<file path="config.mk">
export PLATFORM = asap7
export DESIGN_NAME = diff_phase_avg_flat
export DESIGN_NICKNAME = d
export VERILOG_FILES = /design/src/rtl/diff_phase_avg_if.sv /design/src/rtl/diff_phase_avg.sv /design/src/flat_wrapper.sv
export SDC_FILE = /design/constraint.sdc
export NUM_CORES = 1
export LEC_CHECK = 0
export ABC_AREA = 1
export BUFFER_PORTS_ARGS = -buffer_cell BUFx2_ASAP7_75t_R
export CORE_ASPECT_RATIO = 1.75
export CORE_MARGIN = 1
export CORE_UTILIZATION = 59
export CORNER = BC
export DETAILED_ROUTE_END_ITERATION = 8
export GPL_TIMING_DRIVEN = 0
export MAX_ROUTING_LAYER = M5
export PLACE_DENSITY = 0.92
export SKIP_CTS_REPAIR_TIMING = 1
export SLEW_MARGIN = 20
export SYNTH_ARGS = -nofsm -noshare
export SYNTH_HDL_FRONTEND = slang
export SYNTH_SLANG_ARGS = --single-unit
</file>
<file path="constraint.sdc">
# times in ps, capacitances in fF
create_clock -name clock -period 350 [get_ports clock]
set_clock_uncertainty 20 [all_clocks]
set_input_delay 87.5 -clock clock [delete_from_list [all_inputs] [get_ports clock]]
set_output_delay 87.5 -clock clock [all_outputs]
set_load 2 [all_outputs]
</file>
<file path="src/rtl/diff_phase_avg_if.sv">
`default_nettype none
// ============================================================================
//  Module   : diff_phase_avg_if
//  Purpose  : Bundle of sample-strobe inputs, six phase-difference inputs and
//             the averaged-result valid/ready stream of diff_phase_avg.
//  Revision : 1.0 - initial release
// ============================================================================
interface diff_phase_avg_if #(
  parameter int LOG2_N = 4
) ();
  logic                    enable;
  logic                    clear;
  logic [5:0][15:0]        diff_phase;
  logic [5:0][15:0]        avg_phase;
  logic                    avg_valid;
  logic                    avg_ready;
  logic                    overrun;
  logic [LOG2_N-1:0]       win_count;

  // Averager side: consumes samples, produces the averaged stream
  modport master (
    input  enable, clear, diff_phase, avg_ready,
    output avg_phase, avg_valid, overrun, win_count
  );

  // Environment side: drives samples, consumes the averaged stream
  modport slave (
    output enable, clear, diff_phase, avg_ready,
    input  avg_phase, avg_valid, overrun, win_count
  );
endinterface
`default_nettype wire

</file>
<file path="src/rtl/diff_phase_avg.sv">
`default_nettype none
// ============================================================================
//  Module   : diff_phase_avg
//  Purpose  : Windowed mean of six signed inter-hydrophone phase differences.
//             The enable strobe is delayed by LATENCY cycles to line up with
//             the upstream pipeline; every 2^LOG2_N captured samples one
//             averaged set is offered on a valid/ready stream, with a sticky
//             overrun flag when an unaccepted set is overwritten.
//  Options  : DIFF_PHASE_UNWRAP_EN - wrap-aware averaging around a per-window
//             reference sample (mean stays correct across the +/-pi seam).
//  Revision : 1.0 - initial release
// ============================================================================
module diff_phase_avg #(
  parameter int LOG2_N  = 4,
  parameter int LATENCY = 4
) (
  input  wire logic          clock,
  input  wire logic          reset,
  diff_phase_avg_if.master   io_bus
);

  localparam int c_AW = 16 + LOG2_N;
  localparam int c_CH = 6;

  logic [LATENCY-1:0] r_dly;
  logic               w_smp;
  logic [LOG2_N-1:0]  r_win;
  logic               r_done;
  logic               w_first;
  logic               w_last;
  logic [15:0]        w_avg [c_CH];
  logic [15:0]        r_avg [c_CH];
  logic               r_valid;
  logic               r_ovr;

  // --------------------------------------------------------------------------
  // Strobe delay line: smp is enable delayed by LATENCY cycles
  // --------------------------------------------------------------------------
  generate
    if (LATENCY == 1) begin : g_dly_single
      // Single-stage delay of the sample strobe
      always_ff @(posedge clock or negedge reset) begin
        if (!reset)            r_dly <= '0;
        else if (io_bus.clear) r_dly <= '0;
        else                   r_dly <= io_bus.enable;
      end
    end else begin : g_dly_multi
      // Multi-stage shift of the sample strobe
      always_ff @(posedge clock or negedge reset) begin
        if (!reset)            r_dly <= '0;
        else if (io_bus.clear) r_dly <= '0;
        else                   r_dly <= {r_dly[LATENCY-2:0], io_bus.enable};
      end
    end
  endgenerate

  assign w_smp   = r_dly[LATENCY-1];
  assign w_first = (r_win == '0);
  assign w_last  = &r_win;

  // Window counter; wraps naturally at N-1 and raises done for one cycle
  always_ff @(posedge clock or negedge reset) begin
    if (!reset) begin
      r_win  <= '0;
      r_done <= 1'b0;
    end else if (io_bus.clear) begin
      r_win  <= '0;
      r_done <= 1'b0;
    end else begin
      r_done <= w_smp & w_last;
      if (w_smp) r_win <= r_win + 1'b1;
    end
  end

  // --------------------------------------------------------------------------
  // Per-channel accumulators. The first sample of a window reloads the
  // accumulator, so a new window may start on the same edge that finalise
  // reads the completed sum.
  // --------------------------------------------------------------------------
  generate
    for (genvar gi = 0; gi < c_CH; gi++) begin : g_ch
      logic [15:0]     w_x;
      logic [c_AW-1:0] r_acc;

      assign w_x = io_bus.diff_phase[gi];

`ifdef DIFF_PHASE_UNWRAP_EN
      logic [15:0] r_ref;
      logic [15:0] w_dev;

      // Deviation from the window reference, wrapped to a signed 16-bit value
      assign w_dev = w_x - r_ref;

      // Reference capture on the first sample, deviation sum afterwards
      always_ff @(posedge clock or negedge reset) begin
        if (!reset) begin
          r_acc <= '0;
          r_ref <= '0;
        end else if (io_bus.clear) begin
          r_acc <= '0;
          r_ref <= '0;
        end else if (w_smp) begin
          if (w_first) begin
            r_ref <= w_x;
            r_acc <= '0;
          end else begin
            r_acc <= r_acc + {{LOG2_N{w_dev[15]}}, w_dev};
          end
        end
      end

      // Reference plus floored mean deviation, modulo 2^16
      assign w_avg[gi] = r_ref + r_acc[LOG2_N +: 16];
`else
      // Plain sign-extended sum of the raw samples
      always_ff @(posedge clock or negedge reset) begin
        if (!reset) begin
          r_acc <= '0;
        end else if (io_bus.clear) begin
          r_acc <= '0;
        end else if (w_smp) begin
          if (w_first) r_acc <= {{LOG2_N{w_x[15]}}, w_x};
          else         r_acc <= r_acc + {{LOG2_N{w_x[15]}}, w_x};
        end
      end

      // Taking the upper 16 bits is an arithmetic shift: floors toward -inf
      assign w_avg[gi] = r_acc[LOG2_N +: 16];
`endif

      assign io_bus.avg_phase[gi] = r_avg[gi];
    end
  endgenerate

  // Finalise and valid/ready handshake; a new set always wins over the old
  always_ff @(posedge clock or negedge reset) begin
    if (!reset) begin
      for (int i = 0; i < c_CH; i++) r_avg[i] <= '0;
      r_valid <= 1'b0;
      r_ovr   <= 1'b0;
    end else if (io_bus.clear) begin
      for (int i = 0; i < c_CH; i++) r_avg[i] <= '0;
      r_valid <= 1'b0;
      r_ovr   <= 1'b0;
    end else if (r_done) begin
      for (int i = 0; i < c_CH; i++) r_avg[i] <= w_avg[i];
      r_valid <= 1'b1;
      if (r_valid && !io_bus.avg_ready) r_ovr <= 1'b1;
    end else if (r_valid && io_bus.avg_ready) begin
      r_valid <= 1'b0;
    end
  end

  assign io_bus.avg_valid = r_valid;
  assign io_bus.overrun   = r_ovr;
  assign io_bus.win_count = r_win;

endmodule
`default_nettype wire
</file>
<file path="src/flat_wrapper.sv">
// flat-port wrapper written by rule: the top's interface ports become plain ports
module diff_phase_avg_flat 
#(
  parameter int LOG2_N  = 4,
  parameter int LATENCY = 4
)
  (clock, reset, io_bus_enable, io_bus_clear, io_bus_diff_phase, io_bus_avg_ready, io_bus_avg_phase, io_bus_avg_valid, io_bus_overrun, io_bus_win_count);
  diff_phase_avg_if #(.LOG2_N(LOG2_N)) io_bus_i ();
  input  wire logic clock;
  input  wire logic reset;
  input wire logic [$bits(io_bus_i.enable)-1:0] io_bus_enable;
  input wire logic [$bits(io_bus_i.clear)-1:0] io_bus_clear;
  input wire logic [$bits(io_bus_i.diff_phase)-1:0] io_bus_diff_phase;
  input wire logic [$bits(io_bus_i.avg_ready)-1:0] io_bus_avg_ready;
  output wire logic [$bits(io_bus_i.avg_phase)-1:0] io_bus_avg_phase;
  output wire logic [$bits(io_bus_i.avg_valid)-1:0] io_bus_avg_valid;
  output wire logic [$bits(io_bus_i.overrun)-1:0] io_bus_overrun;
  output wire logic [$bits(io_bus_i.win_count)-1:0] io_bus_win_count;
  assign io_bus_i.enable = io_bus_enable;
  assign io_bus_i.clear = io_bus_clear;
  assign io_bus_i.diff_phase = io_bus_diff_phase;
  assign io_bus_i.avg_ready = io_bus_avg_ready;
  assign io_bus_avg_phase = io_bus_i.avg_phase;
  assign io_bus_avg_valid = io_bus_i.avg_valid;
  assign io_bus_overrun = io_bus_i.overrun;
  assign io_bus_win_count = io_bus_i.win_count;
  diff_phase_avg #(.LOG2_N(LOG2_N), .LATENCY(LATENCY)) u_core (.clock(clock), .reset(reset), .io_bus(io_bus_i));
endmodule
</file>
# After elaboration in Yosys (flattened, before gate mapping)
# Cells that the tools add are included.
[totals]
in_bits = 101
word_cells = 65
output_inout_bits = 102
regBits = 227
[classes]
mux = 30
n_reduce_logical = 10
add_sub_neg = 7
bitwise = 1
[ops]
columns = ["operator", "count"]
rows = [
  ["two-way mux 20 bit", 18],
  ["two-way mux 96 bit", 2],
  ["adder 20 bit", 6],
  ["two-way mux 4 bit", 3],
  ["two-way mux 1 bit", 7],
  ["nonzero test 2 bit", 3],
  ["adder 4 x 1 -> 4 bit (second input constant)", 1],
  ["logical NOT 4 bit", 1],
  ["AND reduction 4 bit", 1],
  ["nonzero test 3 bit", 1],
  ["logical AND 1 bit", 2],
  ["AND reduction 2 bit", 1],
  ["AND 1 bit", 1],
  ["logical NOT 1 bit", 1],
]

# Longest topological paths before layout
# Gate-level depths: netlist (run 1).
[logic_depth]
depth_word = 5
depth_mapped = 14
depth_no_buf = 14

# Least setup slack after synthesis (run 1)
# OpenSTA, ideal clock, no wires.
[synth_timing]
path_type = "input-to-reg"
startpoint = "input io_bus_diff_phase[0]"
endpoint = "register u_core.g_ch[0].r_acc[12]"
path_slack_ps = 59.5
t_arrival_ps = 255.2
n_path_buf = 0
required_ps = 314.7
setup_time_ps = 15.3
cell_stages = 13
path_cell_list = "NAND2x1 -> INVx1 -> FAx1 -> INVx1 -> NAND2x1 -> AOI21x1 -> NAND2x1 -> AOI21x1 -> INVx1 -> NAND2x1 -> XOR2x2 -> OAI21x1 -> OAI21x1"
[synth_via]
elab_chain_len = 4
[synth_rtl]
columns = ["element", "line_no", "rtl"]
rows = [
  ["start, declared", "flat_wrapper.sv:13", "input wire logic [$bits(io_bus_i.diff_phase)-1:0] io_bus_diff_phase;"],
  ["adder 20 bit", "diff_phase_avg.sv:123", "else r_acc <= r_acc + {{LOG2_N{w_x[15]}}, w_x};"],
  ["two-way mux 20 bit", "diff_phase_avg.sv:122", "if (w_first) r_acc <= {{LOG2_N{w_x[15]}}, w_x};"],
  ["two-way mux 20 bit", "diff_phase_avg.sv:121", "end else if (w_smp) begin"],
  ["two-way mux 20 bit", "diff_phase_avg.sv:119", "end else if (io_bus.clear) begin"],
  ["end signal, assigned", "diff_phase_avg.sv:122", ""],
  ["end signal, assigned", "diff_phase_avg.sv:123", ""],
  ["end, declared", "diff_phase_avg.sv:83", "logic [c_AW-1:0] r_acc;"],
]
# Every way passes these cells. The select of a mux whose other input is x is not followed.
# A chain may end at the register's enable or synchronous reset.

# Worst setup path in the final report (run 1)
[layout_timing]
startpoint = "register u_core.g_ch[3].r_acc[0]"
endpoint = "register u_core.g_ch[3].r_acc[12]"
[layout_via]
elab_chain_len = 4
[layout_rtl]
columns = ["element", "line_no"]
rows = [
  ["start, declared", "diff_phase_avg.sv:83"],
  ["start signal, assigned", "diff_phase_avg.sv:122"],
  ["start signal, assigned", "diff_phase_avg.sv:123"],
  ["adder 20 bit", "diff_phase_avg.sv:123"],
  ["two-way mux 20 bit", "diff_phase_avg.sv:122"],
  ["two-way mux 20 bit", "diff_phase_avg.sv:121"],
  ["two-way mux 20 bit", "diff_phase_avg.sv:119"],
]
# Every way passes these cells. The select of a mux whose other input is x is not followed.

==> results.py, run 1 <==
metrics = {
    "run_status": {
        "status": "finished clean",
    },
    "power": {
        "ir_worst_vdd_mv": 5.48,
        "p_total_mw": 1.70,
        "p_comb_frac": 0.259,
        "p_clk_frac": 0.416,
        "switching_share": 0.383,
        "p_sw_mw": 0.650,
        "power.share.sequential": 0.325,
        "intPower_mw": 1.05,
        "leakagePower_nw": 173,
        "cellPowerDensity_mw_per_mm2": 5540,
    },
    "placed_design": {
        "io_buffers": 195,
        "place_ws_ps": 23.0,
        "dp_hpwl_um": 5380,
        "gp_congestion": 0.697,
        "post_dp_cell_area_um2": 301,
    },
    "setup_path": {
        "cp-startpoint": "u_core.g_ch[3].r_acc[0]",
        "critical_path_class": "reg2reg",
        "worst_path_largest_cell_delay_ps": 40,
        "cp-start-kind": "flip-flop",
        "regToRegEndpoint": "u_core.g_ch[3].r_acc[12]",
        "crit_arrival_ps": 306,
        "crit_chain": "INVx1 > NAND2x1 > INVx1 > FAx1 > INVx1 > NAND2x1 > AOI21x1 > NAND2x1 > AOI21x1 > INVx1 > NAND2x1 > XOR2x2 > OAI21x1 > OAI21x1",
        "critPathRequiredTime_ps": 376,
        "ff2ff_setup_slack_ps": 70,
        "r2r_cells": 14,
        "cp_max_fo": 3,
        "endpoint_kind": "flip-flop",
        "r2r_start": "u_core.g_ch[3].r_acc[0]",
        "slowest_stage": "DFFASRHQNx1",
    },
    "global_routing": {
        "grt_overflow": 0,
        "globalRoutem2Util": 0.298,
        "use_m3": 0.333,
        "grt_pass1_wl_um": 10300,
        "grt_max_degree": 82,
        "track_usage": 0.191,
        "first_global_vias": 19800,
        "grt_use_m4": 0.0336,
        "busiest_layer": "M3",
    },
    "synth": {
        "ys_ff_latch": 227,
        "yosysTopAreaCellShare": 0.319,
        "ys_top_cells_by_count": "INVx1 (444), DFFASRHQNx1 (227), NAND2x1 (211)",
        "synth_seq_area_share": 0.319,
        "ys_async_sr_fraction": 1.00,
        "synth_ff_type": "DFFASRHQNx1",
        "post-synth-top-area-cell": "DFFASRHQNx1",
        "yosysUniqueCellTypes": 27,
        "syn_area_um2": 270,
        "yosysMostFrequentCell": "INVx1",
        "synthAdderAreaFrac": 0.0133,
        "synth_comb_area_leader": "compound AO/OA/AOI/OAI gates",
        "synth-simple-area-share": 0.179,
        "yosys_warnings": 1,
        "syn_avg_cell_area_um2": 0.123,
        "synthCells": 2195,
        "synth-xor-area-share": 0.0898,
        "synth_compound_area_frac": 0.303,
        "synth.area.top_cells": "DFFASRHQNx1 (32%), AOI21x1 (8.8%), OAI21x1 (7.5%)",
    },
    "drt": {
        "drc": 0,
        "dr_total_vias": 20800,
        "routed_via_density": 7.29,
        "routedWlPerCell_um": 2.37,
        "ant_nets": 0,
        "drtPass1Iterations": 4,
        "routed_wl_um": 6760,
        "drt_iter0_markers": 447,
    },
    "clock_network": {
        "clockBufferDepth": 3,
        "clock-root-buffer": "BUFx8",
        "ctsHtreeMaxLevel": 1,
        "clkLatencyLatePin_ps": 66,
        "path_clk_slew_ps": 16,
        "cts_tree": "done",
        "cts.sinks": 227,
        "cts_inserted_buffers": 13,
    },
    "die": {
        "die_area_um2": 551,
        "initial_core_util": 0.596,
        "ios": 203,
        "coreArea_um2": 453,
        "die_h_um": 30.3,
        "rows": 104,
        "die_w_um": 18.2,
    },
    "timing": {
        "tightest_slew_ps": 146,
        "maxSlewHeadroom": 0.544,
        "slew_violations": 0,
        "rsz0062_at_grt": "no",
        "setup_viol": 0,
        "setup_ws_ps": 69.9,
        "hold_viol": 0,
        "finalSetupTns_ps": 0,
        "post-route-min-period_ps": 280,
        "fmax_mhz": 3570,
        "fin_crit_sh": 0.800,
    },
    "layout": {
        "drive_above_1_share": 0.242,
        "fill_cells": 2214,
        "syn_to_final_growth_pct": 13.5,
        "final_net_count": 2742,
        "stdcell_area_um2": 307,
        "num_antenna_cells": 0,
        "finish.utilization": 0.676,
    },
    "job": {
        "cap_violations": 0,
    },
    "worst_hold_path": {
        "worstHoldPathType": "in2async",
    },
}
[power groups by stage]
stage          clock network (mW)  registers (mW)  logic, mW
6_report                    0.708           0.552      0.439
5_1_grt                     0.729           0.552      0.455
4_1_cts                     0.705           0.554      0.433
3_5_place_dp                    0           0.568      0.432
3_3_place_gp                    0           0.567      0.421
2_1_floorplan                   0           0.566      0.331
[state kept, by name, indices dropped and copies added (netlist names)]
| name | flops |
|---|---|
| u_core.g_ch.r_acc | 120 |
| u_core.io_bus.avg_phase | 96 |
| u_core.io_bus.win_count | 4 |
| u_core.r_dly | 4 |
| u_core.io_bus.avg_valid | 1 |
| u_core.io_bus.overrun | 1 |
| u_core.r_done | 1 |
[how the worst max path moves through the flow]
stage	slack [ps]	end	depth (start not counted)
after floorplan	59	u_core.g_ch[0].r_acc[12]	13
after global placement	-61	u_core.io_bus.avg_phase[53]	1
after detailed placement	23	u_core.g_ch[3].r_acc[12]	14
after CTS	73	io_bus_win_count[3]	2
after global routing	60	u_core.g_ch[3].r_acc[12]	14
final	70	u_core.g_ch[3].r_acc[12]	14
[stage by stage]
| step | hold WS, ps | std cells |
|---|---|---|
| after detailed placement | 13.7 | 2827 |
| after global placement | 13.1 | 2824 |
| after floorplan | 12.6 | 2421 |
| after CTS | -5.42 | 2848 |
| after global routing | 7.62 | 2849 |
| final | 9.27 | 2849 |
[per-layer routing]
layer	share of wire	wire length (µm)
M4	0.13	890
M7	0	0
M5	0.047	316
M6	0	0
M3	0.54	3660
M2	0.28	1900
[placed cells by master (no fill, tap or decap), drive strengths merged]
master,instances
INV,459
BUF,291
DFFASRHQN,227
TIEHI,227
NAND2,218
AOI21,204
NOR2,200
OAI21,174
AO21,111
AO22,103
XNOR2,78
AND2,77
OA21,72
XOR2,72
OAI22,30
AO32,25
AND3,22
MAJ,18
OR4,13
OR2,12
FA,6
CKINVDC,2
[layout make-up]
cell class              count  area, µm²  area share
well taps                 208       6.07      0.0198
clock buffers              17       4.29      0.0140
multi-input cells        1435        158       0.516
flip-flops and latches    227       86.1       0.281
clock inverters             4      0.816     0.00266
tie cells                 227       9.93      0.0324
inverters                 457       20.2      0.0658
plain buffers              75       5.61      0.0183
repair buffers            199       15.3      0.0500
[worst max-delay path: cells and delay by family, from the launching register on]
kind | cells | cell delay (ps)
DFF | 1 | 40
xor gates and xnor gates | 1 | 25
AOI/OAI and AO/OA | 4 | 45
and+or+nand+nor | 4 | 56
adders and majority gates | 1 | 26
buffers and inverters | 4 | 48
[cell families (layout without fill, tap and decap cells)]
family	count (synthesis)	in the layout
AOI/OAI and AO/OA	719	719
xor gates and xnor gates	150	150
adders and majority gates	24	24
buffers and inverters	532	752
DFF	227	227
other	1	227
and+or+nand+nor	542	542
Note: power is estimated with default switching activity, not from simulation.
==> run 2, diff against run 1 <==
Clock period 350 ps to 260 ps, I/O delays scaled along.
==> run 2 against run 1 <==
  * The flow now finishes with violations (setup timing)
  * Via count up 1.2%
  * Sequential cell count unchanged
  * Final cell count up 1.8%
  * Sequential share of layout area down 0.42 points
  * Combinational power up 37%
  * Non-clock buffer count up 52
  * Die area unchanged
  * Total power up 35%
  * Critical endpoint is now u_core.g_ch[4].r_acc[12]
  * Largest cell class unchanged
  * Largest power group unchanged
==> results.py, run 2 (same netlist as run 1, synthesis figures left out) <==
metrics = {
    "run_status": {
        "status": "complete, but fails checks",
        "violations": "setup timing",
    },
    "die": {
        "ios": 203,
        "coreArea_um2": 453,
        "rows": 104,
        "die_h_um": 30.3,
        "die_w_um": 18.2,
        "initial_core_util": 0.596,
        "die_area_um2": 551,
    },
    "placed_design": {
        "gp_congestion": 0.700,
        "dp_hpwl_um": 5400,
        "io_buffers": 195,
    },
    "layout": {
        "fill_cells": 2180,
        "regMostFlops": "u_core.g_ch.r_acc",
        "layout.cells.most_common_list": "INVx1 (430), BUFx2 (264), DFFASRHQNx1 (227), TIEHIx1 (227), NAND2x1 (205)",
        "syn_to_final_growth_pct": 15.2,
        "num_antenna_cells": 0,
        "layout_commonest_cell": "INVx1",
        "drive_above_1_share": 0.263,
        "final_net_count": 2794,
        "finish.utilization": 0.686,
        "largest_reg_flops": 120,
    },
    "setup_path": {
        "crit_chain": "INVx2 > NAND2x2 > INVx2 > FAx1 > INVx1 > NAND2x1 > AOI21x1 > NAND2x1 > AOI21x1 > INVx1 > NAND2x1 > XOR2x2 > OAI21x1 > OAI21x1",
        "regToRegEndpoint": "u_core.g_ch[4].r_acc[12]",
        "worst_path_largest_cell_delay_ps": 43,
        "endpoint_kind": "flip-flop",
        "path_delay_family": "simple AND/OR/NAND/NOR gates",
        "critPathRequiredTime_ps": 287,
        "cp_num_buf_inv": 4,
        "endpoint": "u_core.g_ch[4].r_acc[12]",
        "timing.critical_path.mode_cell": "NAND2x1",
        "critical_path_class": "reg2reg",
        "r2r_cells": 14,
        "crit_arrival_ps": 294,
        "cp_max_fo": 3,
        "cp-startpoint": "u_core.g_ch[4].r_acc[0]",
        "r2r_start": "u_core.g_ch[4].r_acc[0]",
        "ff2ff_setup_slack_ps": -6,
        "cp_num_cells": 14,
        "cp-start-kind": "flip-flop",
        "slowest_stage": "DFFASRHQNx1",
    },
    "power": {
        "p_total_mw": 2.29,
        "power.share.sequential": 0.324,
        "p_clk_frac": 0.414,
        "ir_worst_vdd_mv": 10.2,
        "switching_share": 0.375,
        "cellPowerDensity_mw_per_mm2": 7370,
        "p_comb_frac": 0.261,
        "p_sw_mw": 0.861,
        "intPower_mw": 1.43,
        "leakagePower_nw": 181,
    },
    "clock_network": {
        "path_clk_slew_ps": 15,
        "cts_inserted_buffers": 13,
        "cts.sinks": 227,
        "clock-root-buffer": "BUFx8",
        "cts_tree": "done",
        "ctsHtreeMaxLevel": 1,
        "clkLatencyLatePin_ps": 65,
        "clockBufferDepth": 3,
    },
    "drt": {
        "routedWlPerCell_um": 2.36,
        "ant_nets": 0,
        "routed_wl_um": 6850,
        "drt_iter0_markers": 394,
        "dr_total_vias": 21000,
        "drc": 0,
        "routed_via_density": 7.25,
        "drtPass1Iterations": 4,
    },
    "timing": {
        "holdWs_ps": 2.39,
        "slew_violations": 0,
        "finalSetupTns_ps": -24.6,
        "setup_viol": 10,
        "setup_ws_ps": -6.43,
        "fmax_mhz": 3750,
        "post-route-min-period_ps": 266,
        "rsz0062_at_grt": "yes",
        "hold_viol": 0,
        "fin_crit_sh": 1.02,
        "tightest_slew_ps": 179,
        "maxSlewHeadroom": 0.441,
    },
    "global_routing": {
        "grt_pass1_wl_um": 10300,
        "first_global_vias": 19700,
        "grt_max_degree": 77,
        "track_usage": 0.191,
        "grt_overflow": 0,
    },
    "job": {
        "cap_violations": 0,
    },
    "worst_hold_path": {
        "worstHoldPathType": "in2reg",
    },
}
## run 2: power by group through the flow
stage / combinational [mW] / clock (mW) / sequential [mW]
global placement: 0.567 / 0 / 0.764
finish: 0.600 / 0.950 / 0.744
CTS: 0.584 / 0.949 / 0.746
global route: 0.620 / 0.986 / 0.743
floorplan: 0.447 / 0 / 0.763
detailed placement: 0.582 / 0 / 0.764
## run 2: worst min path at each step
| stage | to | cells past startpoint | startpoint | slack, ps |
|---|---|---|---|---|
| floorplan | u_core.r_dly[1] | 1 | u_core.r_dly[0] | 13 |
| finish | u_core.g_ch[3].r_acc[14] | 3 | io_bus_diff_phase[62] | 2 |
| global route | u_core.g_ch[3].r_acc[14] | 3 | io_bus_diff_phase[62] | 0.1 |
| global placement | u_core.r_dly[1] | 1 | u_core.r_dly[0] | 13 |
| CTS | u_core.io_bus.avg_phase[88] | 1 | reset | -31 |
| detailed placement | u_core.r_dly[1] | 1 | u_core.r_dly[0] | 13 |
## run 2: stage by stage
stage / setup WS [ps] / cell area [µm²] / std cells
2_1_floorplan: -2.56 / 280 / 2421
3_3_place_gp: -127 / 301 / 2824
3_5_place_dp: -41.5 / 302 / 2827
4_1_cts: -18.4 / 307 / 2847
5_1_grt: -12.1 / 311 / 2900
6_report: -6.43 / 311 / 2900
## run 2: cell type report
class,instances,area (µm²),area share
clock buffer,17,4.45,0.0143
sequential,227,86.1,0.277
tap,208,6.07,0.0195
timing repair buffer,251,19.8,0.0636
buffer,75,5.66,0.0182
inverter,457,20.4,0.0655
tie,227,9.93,0.0319
clock inverter,3,0.248,0.000796
multi-input combinational,1435,159,0.510
## run 2: worst register-to-register path, stage by stage, from the launching register on
cell and delay [ps]:
DFFASRHQNx1 43, INVx2 9, NAND2x2 11, INVx2 9, FAx1 21, INVx1 11
NAND2x1 15, AOI21x1 16, NAND2x1 19, AOI21x1 12, INVx1 12, NAND2x1 10
XOR2x2 26, OAI21x1 9, OAI21x1 7
## run 2: layer usage
metal  GRT usage  routed length [µm]
M5        0.0436                 323
M6             -                   0
M2         0.299                1930
M7             -                   0
M3         0.334                3690
M4        0.0313                 903
==> run 3, diff against run 2 <==
Settings changed: BUFFER_PORTS_ARGS -buffer_cell BUFx2_ASAP7_75t_R to unset, CAP_MARGIN set to 20, DONT_BUFFER_PORTS set to 1, PLACE_DENSITY 0.92 to 0.88.
==> run 3 against run 2 <==
  * The flow still finishes with violations (setup timing)
  * Worst setup slack improved by 3.1 ps
  * Routed wire length up 1.6%
  * Maximum frequency up 1.2%
  * Via count down 2.7%
  * Final cell count fell by 4.1%
  * Combinational power is 5.0% lower
  * Non-clock buffer count fell by 121
  * Global-route usage fell by 0.45 points
  * Total power is 1.9% lower
  * Critical path type unchanged
  * Largest power group unchanged
==> results.py, run 3 (same netlist as run 1, synthesis figures left out) <==
metrics = {
    "run_status": {
        "violations": "setup timing",
        "status": "complete, but fails checks",
    },
    "placed_design": {
        "io_buffers": 0,
        "place_ws_ps": -22.6,
        "post_dp_cell_area_um2": 287,
        "placed_cells": 2629,
        "gp_congestion": 0.695,
        "dp_hpwl_um": 5240,
    },
    "job": {
        "cap_violations": 0,
    },
    "layout": {
        "layout.cells.most_common_list": "INVx1 (431), DFFASRHQNx1 (227), TIEHIx1 (227)",
        "fin_cells": 2780,
        "layout_commonest_cell": "INVx1",
        "stdcell_area_um2": 302,
        "final_net_count": 2673,
        "regMostFlops": "u_core.g_ch.r_acc",
        "num_antenna_cells": 0,
        "largest_reg_flops": 120,
        "finish.utilization": 0.666,
        "drive_above_1_share": 0.229,
        "syn_to_final_growth_pct": 11.8,
    },
    "die": {
        "die_w_um": 18.2,
        "die_area_um2": 551,
        "coreArea_um2": 453,
        "die_h_um": 30.3,
        "rows": 104,
        "initial_core_util": 0.596,
        "ios": 203,
    },
    "drt": {
        "wl_m3_um": 3710,
        "drc": 0,
        "wl_m2_um": 1930,
        "routed_wl_um": 6960,
        "route.m4.wl_um": 1050,
        "routedWlPerCell_um": 2.50,
        "drt_iter0_markers": 302,
        "ant_nets": 0,
        "drtPass1Iterations": 4,
        "routed_via_density": 7.36,
        "dr_total_vias": 20500,
    },
    "setup_path": {
        "slowest_stage": "DFFASRHQNx1",
        "path_delay_family": "simple AND/OR/NAND/NOR gates",
        "crit_arrival_ps": 290,
        "crit_chain": "INVx2 > NAND2x2 > INVx2 > FAx1 > INVx1 > NAND2x1 > AOI21x1 > NAND2x1 > AOI21x1 > INVx1 > NAND2x1 > XOR2x2 > OAI21x1 > OAI21x1",
        "timing.critical_path.mode_cell": "NAND2x1",
        "worst_path_largest_cell_delay_ps": 43,
        "critical_path_class": "reg2reg",
        "cp_num_buf_inv": 4,
        "cp_max_fo": 3,
        "cp-start-kind": "flip-flop",
        "endpoint_kind": "flip-flop",
        "critPathRequiredTime_ps": 287,
    },
    "power": {
        "power.share.sequential": 0.331,
        "intPower_mw": 1.40,
        "p_total_mw": 2.25,
        "p_sw_mw": 0.852,
        "p_clk_frac": 0.416,
        "leakagePower_nw": 172,
        "ir_worst_vdd_mv": 12.9,
        "switching_share": 0.379,
        "cellPowerDensity_mw_per_mm2": 7450,
        "p_comb_frac": 0.254,
    },
    "timing": {
        "setup_ws_ps": -3.36,
        "hold_viol": 0,
        "slew_violations": 0,
        "rsz0062_at_grt": "yes",
        "post-route-min-period_ps": 263,
        "setup_viol": 7,
        "fmax_mhz": 3800,
        "fin_crit_sh": 1.01,
        "maxSlewHeadroom": 0.343,
        "tightest_slew_ps": 210,
    },
    "global_routing": {
        "first_global_vias": 18700,
        "track_usage": 0.186,
        "grt_pass1_wl_um": 9910,
        "grt_max_degree": 228,
        "grt_overflow": 0,
    },
    "clock_network": {
        "clock-root-buffer": "BUFx8",
        "cts.sinks": 227,
        "clkLatencyLatePin_ps": 65,
        "cts_tree": "done",
        "clockBufferDepth": 3,
        "cts_inserted_buffers": 13,
        "ctsHtreeMaxLevel": 1,
        "path_clk_slew_ps": 15,
    },
    "worst_hold_path": {
        "worstHoldPathType": "in2reg",
    },
}
==> run 3: final timing paths <==
check                                        start  cells past startpoint  slack [ps]                           to
max in group asynchronous                    reset                      3         132     u_core.g_ch[3].r_acc[17]
max reg2reg                u_core.g_ch[3].r_acc[0]                     14          -3     u_core.g_ch[3].r_acc[12]
min in group asynchronous                    reset                      3          16  u_core.io_bus.avg_phase[95]
min                          io_bus_diff_phase[46]                      3           1     u_core.g_ch[2].r_acc[14]
max                        u_core.g_ch[3].r_acc[0]                     14          -3     u_core.g_ch[3].r_acc[12]
min reg2reg                        u_core.r_dly[2]                      1          14              u_core.r_dly[3]
==> run 3: final cells by class <==
| type | count | area (µm²) |
|---|---|---|
| multi-input cells | 1435 | 159 |
| fillers | 2264 | 151 |
| flip-flops and latches | 227 | 86.1 |
| inverters | 457 | 20.4 |
| repair buffers | 130 | 10.7 |
| tie cells | 227 | 9.93 |
| well taps | 208 | 6.07 |
| plain buffers | 75 | 5.64 |
| clock buffers | 17 | 4.18 |
| clock inverters | 4 | 0.379 |
==> run 3: per-stage QoR <==
| step | setup TNS, ps | hold slack [ps] |
|---|---|---|
| global placement | -665 | 13.1 |
| floorplan | -15.4 | 12.6 |
| global route | -94.2 | 0.539 |
| CTS | -192 | -35.0 |
| finish | -11.1 | 1.21 |
| detailed placement | -638 | 14.2 |
==> run 3: metal layers <==
layer | vias to the layer above | global-route usage | part of all wire
M2 | 11200 | 0.284 | 0.28
M5 | 0 | 0.0424 | 0.038
M3 | 1577 | 0.322 | 0.53
M1 | 7507 | - | -
M7 | - | - | 0
M4 | 189 | 0.0460 | 0.15
M6 | 0 | - | 0
==> run 3: power groups by stage <==
stage	Clock, mW	Combinational (mW)	Sequential, mW
global route	0.963	0.591	0.744
finish	0.935	0.570	0.744
detailed placement	0	0.493	0.764
floorplan	0	0.447	0.763
CTS	0.930	0.495	0.745
global placement	0	0.487	0.764
==> run 3: worst min-delay path: stages <==
cell and delay, ps:
BUFx2 14, OAI21x1 10, OAI21x1 7
